[src/rtl/atm_pkg.sv]
// Definitions shared between the keypad capture front-end and the ATM secure-room FSM.
// Holds the capture state encoding and the digit constants both sides agree on.
package atm_pkg;

    localparam int DIGIT_W = 2;

    typedef logic [DIGIT_W-1:0] digit_t;

    localparam digit_t CODE_CLEARED = 2'b00;
    localparam digit_t CODE_DIGIT_A = 2'b01;
    localparam digit_t CODE_DIGIT_B = 2'b10;

    typedef enum logic [1:0] {
        ST_EMPTY   = 2'd0,
        ST_ONE     = 2'd1,
        ST_PRESENT = 2'd2
    } entry_state_t;

    // True when a digit matches one of the codes the room FSM treats as meaningful.
    function automatic logic is_valid_digit(digit_t d);
        return (d == CODE_DIGIT_A) || (d == CODE_DIGIT_B);
    endfunction

endpackage

[src/rtl/passcode_keypad_capture_if.sv]
// Keypad-side inputs and room-FSM-side outputs of the passcode capture stage.
// The master drives keypad signals and observes results; the capture block is the slave.
interface passcode_keypad_capture_if;
    import atm_pkg::*;

    // Keypad side: key_press_raw is a level, key_code is only meaningful while it is high,
    // clear_key is a single-cycle synchronous abort. There is no back-pressure anywhere.
    logic         key_press_raw;
    digit_t       key_code;
    logic         clear_key;

    logic         [1:0] digit_count;
    digit_t       passcode_digit_1;
    digit_t       passcode_digit_2;
    logic         code_ready;
    logic         entry_timeout;
    entry_state_t fsm_state;

    modport master (
        output key_press_raw,
        output key_code,
        output clear_key,
        input  passcode_digit_1,
        input  passcode_digit_2,
        input  code_ready,
        input  entry_timeout,
        input  digit_count,
        input  fsm_state
    );

    modport slave (
        input  key_press_raw,
        input  key_code,
        input  clear_key,
        output passcode_digit_1,
        output passcode_digit_2,
        output code_ready,
        output entry_timeout,
        output digit_count,
        output fsm_state
    );

endinterface

[src/rtl/key_debouncer.sv]
// Two-flop synchroniser plus stable-count debouncer for the raw keypad strobe.
// Emits one registered press_evt pulse per accepted press; releases are tracked silently.
module key_debouncer #(
    parameter int DEBOUNCE_CYCLES = 4
) (
    input  logic clk,
    input  logic reset_n,
    input  logic key_press_raw,
    output logic press_evt
);

    localparam int                CNT_W    = $clog2(DEBOUNCE_CYCLES + 1);
    localparam logic [CNT_W-1:0]  CNT_LAST = CNT_W'(DEBOUNCE_CYCLES - 1);

    logic             sync_1;
    logic             sync_2;
    logic             key_level;
    logic [CNT_W-1:0] stable_cnt;

    always_ff @(posedge clk or negedge reset_n) begin
        if (!reset_n) begin
            sync_1 <= 1'b0;
            sync_2 <= 1'b0;
        end else begin
            sync_1 <= key_press_raw;
            sync_2 <= sync_1;
        end
    end

    // key_level flips only after DEBOUNCE_CYCLES consecutive synced samples disagree with it;
    // any sample that agrees restarts the run.
    always_ff @(posedge clk or negedge reset_n) begin
        if (!reset_n) begin
            key_level  <= 1'b0;
            stable_cnt <= '0;
            press_evt  <= 1'b0;
        end else begin
            press_evt <= 1'b0;
            if (sync_2 == key_level) begin
                stable_cnt <= '0;
            end else if (stable_cnt >= CNT_LAST) begin
                key_level  <= sync_2;
                stable_cnt <= '0;
                press_evt  <= sync_2;
            end else begin
                stable_cnt <= stable_cnt + 1'b1;
            end
        end
    end

endmodule

[src/rtl/passcode_keypad_capture.sv]
// Captures two debounced keypad digits and presents them as a stable pair to the room FSM,
// driving 2'b00/2'b00 whenever an entry is incomplete, timed out or aborted.
module passcode_keypad_capture
    import atm_pkg::*;
#(
    parameter int DEBOUNCE_CYCLES = 4,
    parameter int TIMEOUT_CYCLES  = 1000,
    parameter int HOLD_CYCLES     = 8
) (
    input  logic clk,
    input  logic reset_n,
    passcode_keypad_capture_if.slave kp
);

    localparam int                TO_W      = $clog2(TIMEOUT_CYCLES + 1);
    localparam int                HOLD_W    = $clog2(HOLD_CYCLES + 1);
    localparam logic [TO_W-1:0]   TO_LAST   = TO_W'(TIMEOUT_CYCLES - 1);
    localparam logic [HOLD_W-1:0] HOLD_LAST = HOLD_W'(HOLD_CYCLES);
    localparam logic [HOLD_W-1:0] HOLD_ONE  = HOLD_W'(1);

    logic press_evt;

    entry_state_t      state, state_n;
    digit_t            d1_q, d1_n;
    logic [TO_W-1:0]   to_cnt, to_cnt_n;
    logic [HOLD_W-1:0] hold_cnt, hold_cnt_n;

    digit_t     digit1_q, digit1_n;
    digit_t     digit2_q, digit2_n;
    logic       ready_q, ready_n;
    logic       timeout_q, timeout_n;
    logic [1:0] count_q, count_n;

    key_debouncer #(
        .DEBOUNCE_CYCLES(DEBOUNCE_CYCLES)
    ) u_debouncer (
        .clk          (clk),
        .reset_n      (reset_n),
        .key_press_raw(kp.key_press_raw),
        .press_evt    (press_evt)
    );

    always_ff @(posedge clk or negedge reset_n) begin
        if (!reset_n) begin
            state     <= ST_EMPTY;
            d1_q      <= CODE_CLEARED;
            to_cnt    <= '0;
            hold_cnt  <= '0;
            digit1_q  <= CODE_CLEARED;
            digit2_q  <= CODE_CLEARED;
            ready_q   <= 1'b0;
            timeout_q <= 1'b0;
            count_q   <= 2'd0;
        end else begin
            state     <= state_n;
            d1_q      <= d1_n;
            to_cnt    <= to_cnt_n;
            hold_cnt  <= hold_cnt_n;
            digit1_q  <= digit1_n;
            digit2_q  <= digit2_n;
            ready_q   <= ready_n;
            timeout_q <= timeout_n;
            count_q   <= count_n;
        end
    end

    // Outputs are computed as next-register values so nothing combinational reaches the ports.
    // Default is the cleared presentation; each state re-asserts what it must keep showing.
    always_comb begin
        state_n    = state;
        d1_n       = d1_q;
        to_cnt_n   = to_cnt;
        hold_cnt_n = hold_cnt;
        digit1_n   = CODE_CLEARED;
        digit2_n   = CODE_CLEARED;
        ready_n    = 1'b0;
        timeout_n  = 1'b0;
        count_n    = 2'd0;

        if (kp.clear_key) begin
            state_n    = ST_EMPTY;
            d1_n       = CODE_CLEARED;
            to_cnt_n   = '0;
            hold_cnt_n = '0;
        end else begin
            case (state)
                ST_EMPTY: begin
                    if (press_evt) begin
                        state_n  = ST_ONE;
                        d1_n     = kp.key_code;
                        to_cnt_n = '0;
                        count_n  = 2'd1;
                    end
                end

                ST_ONE: begin
                    count_n = 2'd1;
                    // A press in the final timeout cycle still completes the entry.
                    if (press_evt) begin
                        state_n    = ST_PRESENT;
                        digit1_n   = d1_q;
                        digit2_n   = kp.key_code;
                        ready_n    = 1'b1;
                        count_n    = 2'd2;
                        hold_cnt_n = HOLD_ONE;
                        to_cnt_n   = '0;
                    end else if (to_cnt >= TO_LAST) begin
                        state_n   = ST_EMPTY;
                        d1_n      = CODE_CLEARED;
                        timeout_n = 1'b1;
                        count_n   = 2'd0;
                        to_cnt_n  = '0;
                    end else begin
                        to_cnt_n = to_cnt + 1'b1;
                    end
                end

                ST_PRESENT: begin
                    // hold_cnt counts presented cycles, starting at 1 on the entry edge.
                    if (hold_cnt >= HOLD_LAST) begin
                        state_n    = ST_EMPTY;
                        d1_n       = CODE_CLEARED;
                        hold_cnt_n = '0;
                    end else begin
                        hold_cnt_n = hold_cnt + 1'b1;
                        digit1_n   = digit1_q;
                        digit2_n   = digit2_q;
                        count_n    = 2'd2;
                    end
                end

                default: begin
                    state_n = ST_EMPTY;
                end
            endcase
        end
    end

    assign kp.passcode_digit_1 = digit1_q;
    assign kp.passcode_digit_2 = digit2_q;
    assign kp.code_ready       = ready_q;
    assign kp.entry_timeout    = timeout_q;
    assign kp.digit_count      = count_q;
    assign kp.fsm_state        = state;

endmodule

[src/flat_wrapper.sv]
// flat-port wrapper written by rule: the top's interface ports become plain ports
module passcode_keypad_capture_flat import atm_pkg::*;
#(
    parameter int DEBOUNCE_CYCLES = 4,
    parameter int TIMEOUT_CYCLES  = 1000,
    parameter int HOLD_CYCLES     = 8
)
  (clk, reset_n, kp_key_press_raw, kp_key_code, kp_clear_key, kp_passcode_digit_1, kp_passcode_digit_2, kp_code_ready, kp_entry_timeout, kp_digit_count, kp_fsm_state);
  passcode_keypad_capture_if kp_i ();
  input  logic clk;
  input  logic reset_n;
  input wire logic [$bits(kp_i.key_press_raw)-1:0] kp_key_press_raw;
  input wire logic [$bits(kp_i.key_code)-1:0] kp_key_code;
  input wire logic [$bits(kp_i.clear_key)-1:0] kp_clear_key;
  output wire logic [$bits(kp_i.passcode_digit_1)-1:0] kp_passcode_digit_1;
  output wire logic [$bits(kp_i.passcode_digit_2)-1:0] kp_passcode_digit_2;
  output wire logic [$bits(kp_i.code_ready)-1:0] kp_code_ready;
  output wire logic [$bits(kp_i.entry_timeout)-1:0] kp_entry_timeout;
  output wire logic [$bits(kp_i.digit_count)-1:0] kp_digit_count;
  output wire logic [$bits(kp_i.fsm_state)-1:0] kp_fsm_state;
  assign kp_i.key_press_raw = kp_key_press_raw;
  assign kp_i.key_code = kp_key_code;
  assign kp_i.clear_key = kp_clear_key;
  assign kp_passcode_digit_1 = kp_i.passcode_digit_1;
  assign kp_passcode_digit_2 = kp_i.passcode_digit_2;
  assign kp_code_ready = kp_i.code_ready;
  assign kp_entry_timeout = kp_i.entry_timeout;
  assign kp_digit_count = kp_i.digit_count;
  assign kp_fsm_state = kp_i.fsm_state;
  passcode_keypad_capture #(.DEBOUNCE_CYCLES(DEBOUNCE_CYCLES), .TIMEOUT_CYCLES(TIMEOUT_CYCLES), .HOLD_CYCLES(HOLD_CYCLES)) u_core (.clk(clk), .reset_n(reset_n), .kp(kp_i));
endmodule
[config.mk]
export PLATFORM = ihp-sg13g2
export DESIGN_NAME = passcode_keypad_capture_flat
export DESIGN_NICKNAME = d
export VERILOG_FILES = /design/src/rtl/atm_pkg.sv /design/src/rtl/passcode_keypad_capture_if.sv /design/src/rtl/key_debouncer.sv /design/src/rtl/passcode_keypad_capture.sv /design/src/flat_wrapper.sv
export SDC_FILE = /design/constraint.sdc
export NUM_CORES = 1
export LEC_CHECK = 0
export ABC_CLOCK_PERIOD_IN_PS = 1300
export BUFFER_PORTS_ARGS = -buffer_cell sg13g2_buf_4
export CORE_MARGIN = 20
export CORE_UTILIZATION = 45
export CTS_BUF_LIST = sg13g2_buf_2 sg13g2_buf_4 sg13g2_buf_8
export DETAILED_ROUTE_END_ITERATION = 8
export HOLD_SLACK_MARGIN = 0.05
export PLACE_DENSITY = 0.71
export SLEW_MARGIN = 10
export SYNTH_ARGS = -nofsm -noshare
export SYNTH_HDL_FRONTEND = slang
export SYNTH_SLANG_ARGS = --single-unit
[constraint.sdc]
create_clock -name clk -period 1.3 [get_ports clk]
set_clock_uncertainty 0.15 [all_clocks]
set_input_delay 0.26 -clock clk [delete_from_list [all_inputs] [get_ports clk]]
set_output_delay 0.26 -clock clk [all_outputs]
set_load 0.01 [all_outputs]
==> results of run 1 <==
==> stage by stage <==
stage	hold slack, ps	area, um^2	total power, uW	util [%]
floorplan	33.6	2600	1520	-
global placement	39.7	2910	1570	53.7
detailed placement	36.0	2910	1580	53.7
CTS	50.6	3090	2050	57.0
global route	60.7	3130	2110	57.9
finish	48.6	3130	2040	57.9
==> cell type report <==
type / instances / area, um^2
fillers: 287 / 2280
multi-input cells: 95 / 933
flip-flops and latches: 32 / 1570
repair buffers: 37 / 414
clock buffers: 9 / 131
inverters: 16 / 87.1
==> what timing repair did <==
action,4_1_cts,5_1_grt
hold endpoints to repair,3,1
setup buffers,0,4
endpoints found under the setup margin,0,4
gates resized for setup,0,1
hold buffers,3,1
==> state kept, by name, indices dropped and copies added (netlist names), 2 cells and up <==
name / flops
u_core.u_debouncer.stable_cnt: 2
u_core.kp.fsm_state: 2
u_core.hold_cnt: 4
u_core.d1_q: 2
u_core.to_cnt: 10
u_core.kp.passcode_digit_2: 2
u_core.kp.passcode_digit_1: 2
u_core.kp.digit_count: 2
==> power breakdown <==
group | switching [uW] | internal (uW) | total [uW]
combinational | 77.0 | 65.9 | 143
sequential | 25.5 | 1410 | 1430
clock | 212 | 252 | 464
==> layer usage <==
metal / vias to the layer above / wire [um] / track usage (%)
Metal5: - / 0 / 0
Metal4: 0 / 213 / 0.140
Metal3: 39 / 1680 / 7.03
Metal2: 506 / 2240 / 11.6
Metal1: 606 / - / -
==> kinds of logic (layout without fill, tap and decap cells) <==
family          count (synthesis)  count (layout)  synth area share (%)
simple gates                   56              56                  20.0
compound gates                 32              32                  11.9
flops                          32              32                  60.4
buf+inv                        17              62                  3.70
xor+xnor                        6               6                  3.35
mux                             1               1                 0.699
==> synthesized netlist by cell type <==
library cell / number / area (um^2)
a21o_1: 1 / 12.7
a21oi_1: 9 / 81.6
a21oi_2: 1 / 14.5
a22oi_1: 5 / 54.2
and2_1: 1 / 9.07
and3_2: 1 / 12.7
buf_2: 1 / 9.07
dfrbpq_1: 32 / 1570
inv_1: 16 / 87.1
mux2_1: 1 / 18.1
nand2_1: 16 / 116
nand2b_1: 1 / 9.07
nand2b_2: 1 / 14.5
nand3_1: 4 / 36.3
nand3b_1: 1 / 12.7
nor2_1: 12 / 87.1
nor2_2: 1 / 10.9
nor2b_1: 2 / 18.1
nor3_1: 6 / 54.4
nor3_2: 3 / 49.0
nor4_2: 1 / 21.8
o21ai_1: 16 / 145
or2_1: 3 / 27.2
or3_1: 2 / 25.4
or3_2: 1 / 14.5
xnor2_1: 4 / 58.1
xor2_1: 2 / 29.0
==> worst max path at each step <==
stage,startpoint,endpoint,slack (ps),cells after the start
after floorplan,u_core.kp.fsm_state[1]$_DFFE_PN0P_,u_core.to_cnt[1]$_DFFE_PN0P_,160,5
after global placement,u_core.to_cnt[0]$_DFFE_PN0P_,u_core.to_cnt[8]$_DFFE_PN0P_,80,5
after detailed placement,u_core.to_cnt[0]$_DFFE_PN0P_,u_core.to_cnt[8]$_DFFE_PN0P_,50,5
after CTS,u_core.to_cnt[0]$_DFFE_PN0P_,u_core.to_cnt[8]$_DFFE_PN0P_,40,5
after global routing,u_core.to_cnt[0]$_DFFE_PN0P_,u_core.to_cnt[6]$_DFFE_PN0P_,-40,6
final,u_core.to_cnt[0]$_DFFE_PN0P_,u_core.to_cnt[6]$_DFFE_PN0P_,50,6
==> run metrics, run 1 <==
Reg2Reg Launch Point u_core.to_cnt[0]$_DFFE_PN0P_; Routed Antenna Nets 0; post-route setup TNS 0 ps; initial antenna violation count 0; Syn Std Cell Area between 0.002 and 0.003 mm^2; Final Hold Viols 0; hold-critical path endpoint u_core.u_debouncer.sync_2$_DFF_PN0_; relative slew slack approximately 90%; # IOs 16; Setup crit end kind register; register bit total from synthesis 32; CTS H-tree depth 3; clock slew at reported path FFs 40 ps; DRT iter0 DRCs 49; Post-Syn Area per Cell ~18 um^2; R2R setup slack 50 ps; DR WL/cell approximately 22 um; maximum resistive drop on vdd around 4400 uV; gr ovfl total 0; CP arrival 1190 ps; leakage power around 0.16 uW; Clock Latency Late Sink roughly 220 ps; first-pass detailed-route iteration total 4; core area between 0.005 and 0.006 mm^2; run status complete, no violations; slowest cell on the critical path dfrbpq_2; crit path cell chain and3_2 -> nand3_1 -> buf_1 -> nor3_2 -> xor2_1 -> nor2b_1; dpl hpwl around 3100 um; count of final setup violators 0; post-route DRC violation count 0; post-route clock period utilization approximately 96%; CP startpoint kind register; first-pass GRT wire length 6600 um; Min-Delay Path Depth 0; Hold Startpoint u_core.u_debouncer.sync_1$_DFF_PN0_; most frequent cells in the layout 31 x dfrbpq_1, 24 x buf_4, 18 x buf_1; Distinct cells, synth 27; WL final about 4100 um; slowest cell delay on critical path 210 ps; via count about 1200; area grow syn2layout 20.7%; Worst Tran Pin Value 316 ps; max-fanout violation count 0; row count 19; CP Class reg2reg; Die Area between 0.01 and 0.015 mm^2; share of layout cells above drive strength 1 18.0%; Worst EP required between 1000 and 1500 ps; CTS Buffer Depth 2; clk root buf buf_4; Seq/Total Area, Yosys between 60% and 70%; GP Congestion 0.476; CP bufs+invs 1; Top delay family on crit path simple AND/OR/NAND/NOR gates; chip height roughly 120 um; fin crit period about 1300 ps; Cells after Synth approximately 140; fmax roughly 0.8 GHz; Max-Cap Viols 0; Yosys Warn Count 1; Die W around 120 um; TritonCTS sink count 32; final setup margin between 40 and 50 ps; Max FO, Critical Path 5; TritonCTS clock tree done; Synth Net Count 150; All-Layer GR Usage under 10%; dpl ws 47.7 ps; dpl cells about 170; Max Slew Vio Count 0; fin nets about 200; vias in the first global route around 1100; Via density between 6 and 7; Hold Path Class reg2reg; tap cells 0; largest net degree at the start of global routing 9; n_diodes 0; commonest non-fill, non-tap cell in the layout dfrbpq_1; Initial Util 48.0%; reg2reg end u_core.to_cnt[6]$_DFFE_PN0P_; # port buffers 15; worst reg2reg path depth 6; P per Cell Area around 650 mW/mm^2; Non-Filler Instances approximately 190; CTS buffer count 9
No activity file was read; power rests on OpenSTA's default activity.
==> inputs of run 2 (changes only) <==
--- a/config.mk
+++ b/config.mk
@@ -8,11 +8,11 @@
 export ABC_CLOCK_PERIOD_IN_PS = 1300
 export BUFFER_PORTS_ARGS = -buffer_cell sg13g2_buf_4
 export CORE_MARGIN = 20
-export CORE_UTILIZATION = 45
+export CORE_UTILIZATION = 40
 export CTS_BUF_LIST = sg13g2_buf_2 sg13g2_buf_4 sg13g2_buf_8
 export DETAILED_ROUTE_END_ITERATION = 8
 export HOLD_SLACK_MARGIN = 0.05
-export PLACE_DENSITY = 0.71
+export PLACE_DENSITY = 0.65
 export SLEW_MARGIN = 10
 export SYNTH_ARGS = -nofsm -noshare
 export SYNTH_HDL_FRONTEND = slang
==> run metrics, run 2 (synthesized netlist as in run 1, its figures left out) <==
maximum resistive drop on vdd 6280 uV; CP startpoint kind register; tap cells 0; via count ~1000; biggest regs u_core.to_cnt: 10 flops, u_core.hold_cnt: 4 flops; slowest cell delay on critical path roughly 200 ps; relative slew slack 89.9%; run status complete, no violations; commonest non-fill, non-tap cell in the layout dfrbpq_1; dpl cells 170; CTS buffer count 9; Max-Cap Viols 0; Largest register FFs 10; CP Class reg2reg; post-route setup TNS 0 ps; Die Area roughly 0.015 mm^2; Max FO, Critical Path 5; area occupied by multi-input gates ~940 um^2; Setup crit end kind register; GP Congestion between 0.4 and 0.5; Via density roughly 5.6; RSZ-0062 raised after global routing no; WL final a little under 4000 um; share of layout cells above drive strength 1 18.5%; row count 20; Clock Power Share between 20% and 30%; most frequent cells in the layout 32 x dfrbpq_1, 24 x buf_4, 16 x inv_1, 16 x nand2_1, 16 x o21ai_1; TritonCTS sink count 32; leakage power 0.200 uW; clk root buf buf_4; Net Sw Frac 15.8%; Die W 121 um; Initial Util 42.8%; n_diodes 0; fin crit period 1190 ps; CP arrival ~1100 ps; P_sw ~320 uW; first-pass detailed-route iteration total 4; Final Hold Viols 0; initial antenna violation count 0; clock slew at reported path FFs around 40 ps; combinational power share under 10%; wire length on Metal3 approximately 1700 um; chip height 121 um; All-Layer GR Usage approximately 4.3%; vias in the first global route about 1100; area grow syn2layout 19.8%; post-CTS setup buffer count 0; P per Cell Area around 660 mW/mm^2; # port buffers 15; Metal2 wire length 2260 um; Metal4 wire length around 32 um; Max Slew Vio Count 0; CTS H-tree depth 3; post-route clock period utilization 91.7%; first-pass GRT wire length 6580 um; DRT iter0 DRCs 17; Largest Register u_core.to_cnt; Worst EP required about 1300 ps; core area between 0.006 and 0.007 mm^2; dpl hpwl 2990 um; max-fanout violation count 0; fmax between 0.8 and 0.9 GHz; count of final setup violators 0; Routed Antenna Nets 0; slowest cell on the critical path dfrbpq_1; # IOs 16; top sig layer Metal4; sequential share of power a little over two thirds; largest net degree at the start of global routing 9; Internal Power ~1700 uW; FF+latch area between 0.0015 and 0.002 mm^2; gr ovfl total 0; CTS Buffer Depth 2; Clock Latency Late Sink around 220 ps; Non-Filler Instances 184; crit path cell chain and3_2 -> nand3_1 -> nor4_2 -> xnor2_1 -> nor2_1; Hold Path Class in2async; post-route DRC violation count 0; DR WL/cell roughly 22 um; Fillers about 350; Worst Tran Pin Value between 200 and 300 ps; TritonCTS clock tree done; fin nets around 190
run 2: cell types whose count changed in the layout (fill, tap and decap cells not counted), sizes merged:
cell,previous run,this run
buf,42,36
dlygate4sd3,4,5
run 2: area by class of cell:
cell class              count  share of cell area [%]
flip-flops and latches     32                    50.4
multi-input cells          95                    30.2
repair buffers             32                    12.4
clock buffers               9                    4.20
inverters                  16                    2.80
run 2: what timing repair did:
| action | in CTS | in global routing |
|---|---|---|
| resized for setup | 0 | 1 |
| endpoints found under the hold margin | 4 | 1 |
| hold buffers | 4 | 1 |
| endpoints found under the setup margin | 0 | 7 |
run 2: worst max-delay path: cells and delay by family (launching register included):
kind	cells	cell delay, ps
xor+xnor	1	130
flops	1	200
simple gates	4	600
run 2: through the flow:
step	total power [uW]	hold WS (ps)	util (%)	setup WS, ps	area, um^2
final	2050	86.2	51.3	108	3110
after detailed placement	1580	37.7	47.7	39.1	2890
after global placement	1570	37.0	47.7	97.6	2890
after global routing	2120	69.7	51.3	13.7	3110
after CTS	2060	52.6	51.0	45.6	3090
after floorplan	1520	33.6	-	160	2600
run 2: power groups by stage:
stage	Combinational (uW)	Sequential [uW]	Clock, uW
2_1_floorplan	77.1	1440	0
3_3_place_gp	127	1440	0
3_5_place_dp	134	1450	0
4_1_cts	143	1430	488
5_1_grt	160	1430	526
6_report	143	1430	473
run 2: per-layer routing:
metal,vias up,track usage (%)
Metal1,590,-
Metal2,444,10.9
Metal3,4,6.68
Metal4,0,0
Metal5,-,0
run 2: path summary, 6_finish.rpt:
| kind | from | end | slack (ps) | cells past startpoint |
|---|---|---|---|---|
| worst max-delay path | u_core.to_cnt[1]$_DFFE_PN0P_ | u_core.to_cnt[8]$_DFFE_PN0P_ | 110 | 5 |
| max in group asynchronous | reset_n | u_core.to_cnt[8]$_DFFE_PN0P_ | 610 | 2 |
| worst min register to register | u_core.u_debouncer.stable_cnt[0]$_DFF_PN0_ | u_core.u_debouncer.stable_cnt[0]$_DFF_PN0_ | 130 | 1 |
| worst min-delay path | reset_n | u_core.to_cnt[3]$_DFFE_PN0P_ | 90 | 1 |
| min in group clk | u_core.u_debouncer.stable_cnt[0]$_DFF_PN0_ | u_core.u_debouncer.stable_cnt[0]$_DFF_PN0_ | 130 | 1 |
| worst max register to register | u_core.to_cnt[1]$_DFFE_PN0P_ | u_core.to_cnt[8]$_DFFE_PN0P_ | 110 | 5 |
==> inputs of run 3 (changes only) <==
--- a/config.mk
+++ b/config.mk
@@ -5,6 +5,7 @@
 export SDC_FILE = /design/constraint.sdc
 export NUM_CORES = 1
 export LEC_CHECK = 0
+export ABC_AREA = 1
 export ABC_CLOCK_PERIOD_IN_PS = 1300
 export BUFFER_PORTS_ARGS = -buffer_cell sg13g2_buf_4
 export CORE_MARGIN = 20
==> run metrics, run 3 <==
run status complete, no violations; n_diodes 0; share of layout cells above drive strength 1 19.5%; CP arrival ~1200 ps; predominant post-synthesis flop cell dfrbpq_1; via count between 1000 and 1500; Synth top area share 61.3%; # IOs 16; DR WL/cell 20.3 um; max-fanout violation count 0; Worst Tran Pin Value roughly 240 ps; CTS H-tree depth 3; Largest Register u_core.to_cnt; crit path cell chain inv_1 -> nand3_1 -> nand2_2 -> nor3_2 -> nand3_1 -> nand2_1 -> nor2b_2; largest net degree at the start of global routing 9; leakage power approximately 0.20 uW; count of final setup violators 0; CP most frequent cell nand3_1; synth cell count leaders 32 x dfrbpq_1, 26 x nand2_1, 24 x inv_1; Synth Net Count roughly 160; clock slew at reported path FFs 40 ps; Routed Antenna Nets 0; register bit total from synthesis 32; CTS Buffer Depth 2; commonest non-fill, non-tap cell in the layout dfrbpq_1; fin crit period roughly 1200 ps; Final Hold Viols 0; most frequent cells in the layout 31 x dfrbpq_1, 25 x nand2_1, 24 x inv_1, 24 x buf_4; CTS buffer count 9; post-route DRC violation count 0; Largest register FFs 10; # port buffers 15; Fillers 340; WL final between 3000 and 4000 um; P per Cell Area between 600 and 700 mW/mm^2; TritonCTS sink count 32; most numerous cell in the Yosys netlist dfrbpq_1; GP Congestion ~0.47; slowest cell delay on critical path about 220 ps; initial antenna violation count 0; Initial Util a little over two fifths; area grow syn2layout 19.4%; Die W approximately 120 um; Post-Syn Area per Cell approximately 17 um^2; fin nets roughly 200; chip height between 100 and 150 um; Worst EP required 1250 ps; tap cells 0; R2R setup slack between 90 and 100 ps; Distinct cells, synth 24; first-pass detailed-route iteration total 4; Syn Std Cell Area ~0.0026 mm^2; Yosys Warn Count 1; cell taking the most area after synthesis dfrbpq_1; Cells after Synth about 150; Seq/Total Area, Yosys about three fifths; Max FO, Critical Path 7; gr ovfl total 0; Clock Latency Late Sink 220 ps; Die Area approximately 0.014 mm^2; CP startpoint kind register; Hold Path Class reg2reg; Via density around 5.7; fmax approximately 0.83 GHz; DRT iter0 DRCs 38; relative slew slack 90.3%; core area 0.00602 mm^2; final core occ approximately half; first-pass GRT wire length roughly 6500 um; CP Class reg2reg; Max Slew Vio Count 0; dpl hpwl ~3000 um; total design power about 2100 uW; maximum resistive drop on vdd 5240 uV; biggest regs u_core.to_cnt: 10 flops, u_core.hold_cnt: 4 flops; TritonCTS clock tree done; row count 20; vias in the first global route roughly 1100; slowest cell on the critical path dfrbpq_1; All-Layer GR Usage under 10%; Max-Cap Viols 0; clk root buf buf_4; post-route clock period utilization roughly 90%; Setup crit end kind register; Area contributors post-synth dfrbpq_1 61%, nand2_1 7.4%, inv_1 5.1%
-- run 3: changes by cell type after synthesis, sizes merged, moves of 2 or more --
cell | previous run | this run
or3 | 3 | 0
nor3 | 9 | 7
a21oi | 10 | 7
nand4 | 0 | 3
o21ai | 16 | 13
xnor2 | 4 | 1
nor2 | 13 | 16
a22oi | 5 | 1
nand2b | 2 | 4
inv | 16 | 26
nand2 | 16 | 30
or2 | 3 | 0
-- run 3: cell type report --
type | count | area, um^2 | share of cell area, %
clock buffers | 9 | 131 | 4.28
flip-flops and latches | 32 | 1570 | 51.4
repair buffers | 33 | 361 | 11.8
multi-input cells | 95 | 847 | 27.7
inverters | 26 | 145 | 4.75
-- run 3: metal layers --
metal	wire length [um]	share of wire [%]	GRT usage (%)
Metal2	2100	53	10.7
Metal3	1810	46	6.71
Metal5	0	0	0
Metal4	50	1.3	0
-- run 3: cells by family after synthesis --
group | after synthesis | share of synthesized area (%)
and+or+nand+nor | 71 | 23.8
xor gates and xnor gates | 2 | 1.14
AOI/OAI and AO/OA | 22 | 8.02
DFF | 32 | 61.3
buffers and inverters | 26 | 5.68
-- run 3: worst paths after layout --
check	endpoint	cells after the start	startpoint
worst max-delay path	u_core.to_cnt[8]$_DFFE_PN0P_	7	u_core.u_debouncer.press_evt$_DFF_PN0_
worst min-delay path	u_core.u_debouncer.sync_2$_DFF_PN0_	0	u_core.u_debouncer.sync_1$_DFF_PN0_
worst max register to register	u_core.to_cnt[8]$_DFFE_PN0P_	7	u_core.u_debouncer.press_evt$_DFF_PN0_
worst min register to register	u_core.u_debouncer.sync_2$_DFF_PN0_	0	u_core.u_debouncer.sync_1$_DFF_PN0_
max in group asynchronous	u_core.hold_cnt[1]$_DFFE_PN0P_	2	reset_n
min in group asynchronous	u_core.kp.digit_count[0]$_DFF_PN0_	1	reset_n
-- run 3: critical path, delay by kind of cell (launching register included) --
family                 cells  cell delay, ps
AND/OR/NAND/NOR            6             660
flip-flops                 1             220
buffers and inverters      1              60
-- run 3: report_power, final --
| part | internal, uW | switching [uW] | total [uW] |
|---|---|---|---|
| clock | 252 | 223 | 476 |
| sequential | 1450 | 37.6 | 1490 |
| combinational | 70.5 | 97.6 | 168 |
-- run 3: repair_timing --
item	4_1_cts	5_1_grt
gates resized for setup	0	2
setup buffers	0	7
endpoints found under the setup margin	0	6
hold buffers	1	0
endpoints found under the hold margin	1	0
-- run 3: stage by stage --
step                setup WS (ps)  hold slack [ps]  std cells  setup TNS (ps)  cell area, um^2
detailed placement           34.8             38.3        178               0             2850
finish                       97.4             48.5        195               0             3050
floorplan                     165             33.6        153               0             2560
global route                -2.74             58.6        195           -2.74             3050
global placement             58.5             36.2        178               0             2850
CTS                          32.2             51.1        188               0             3000
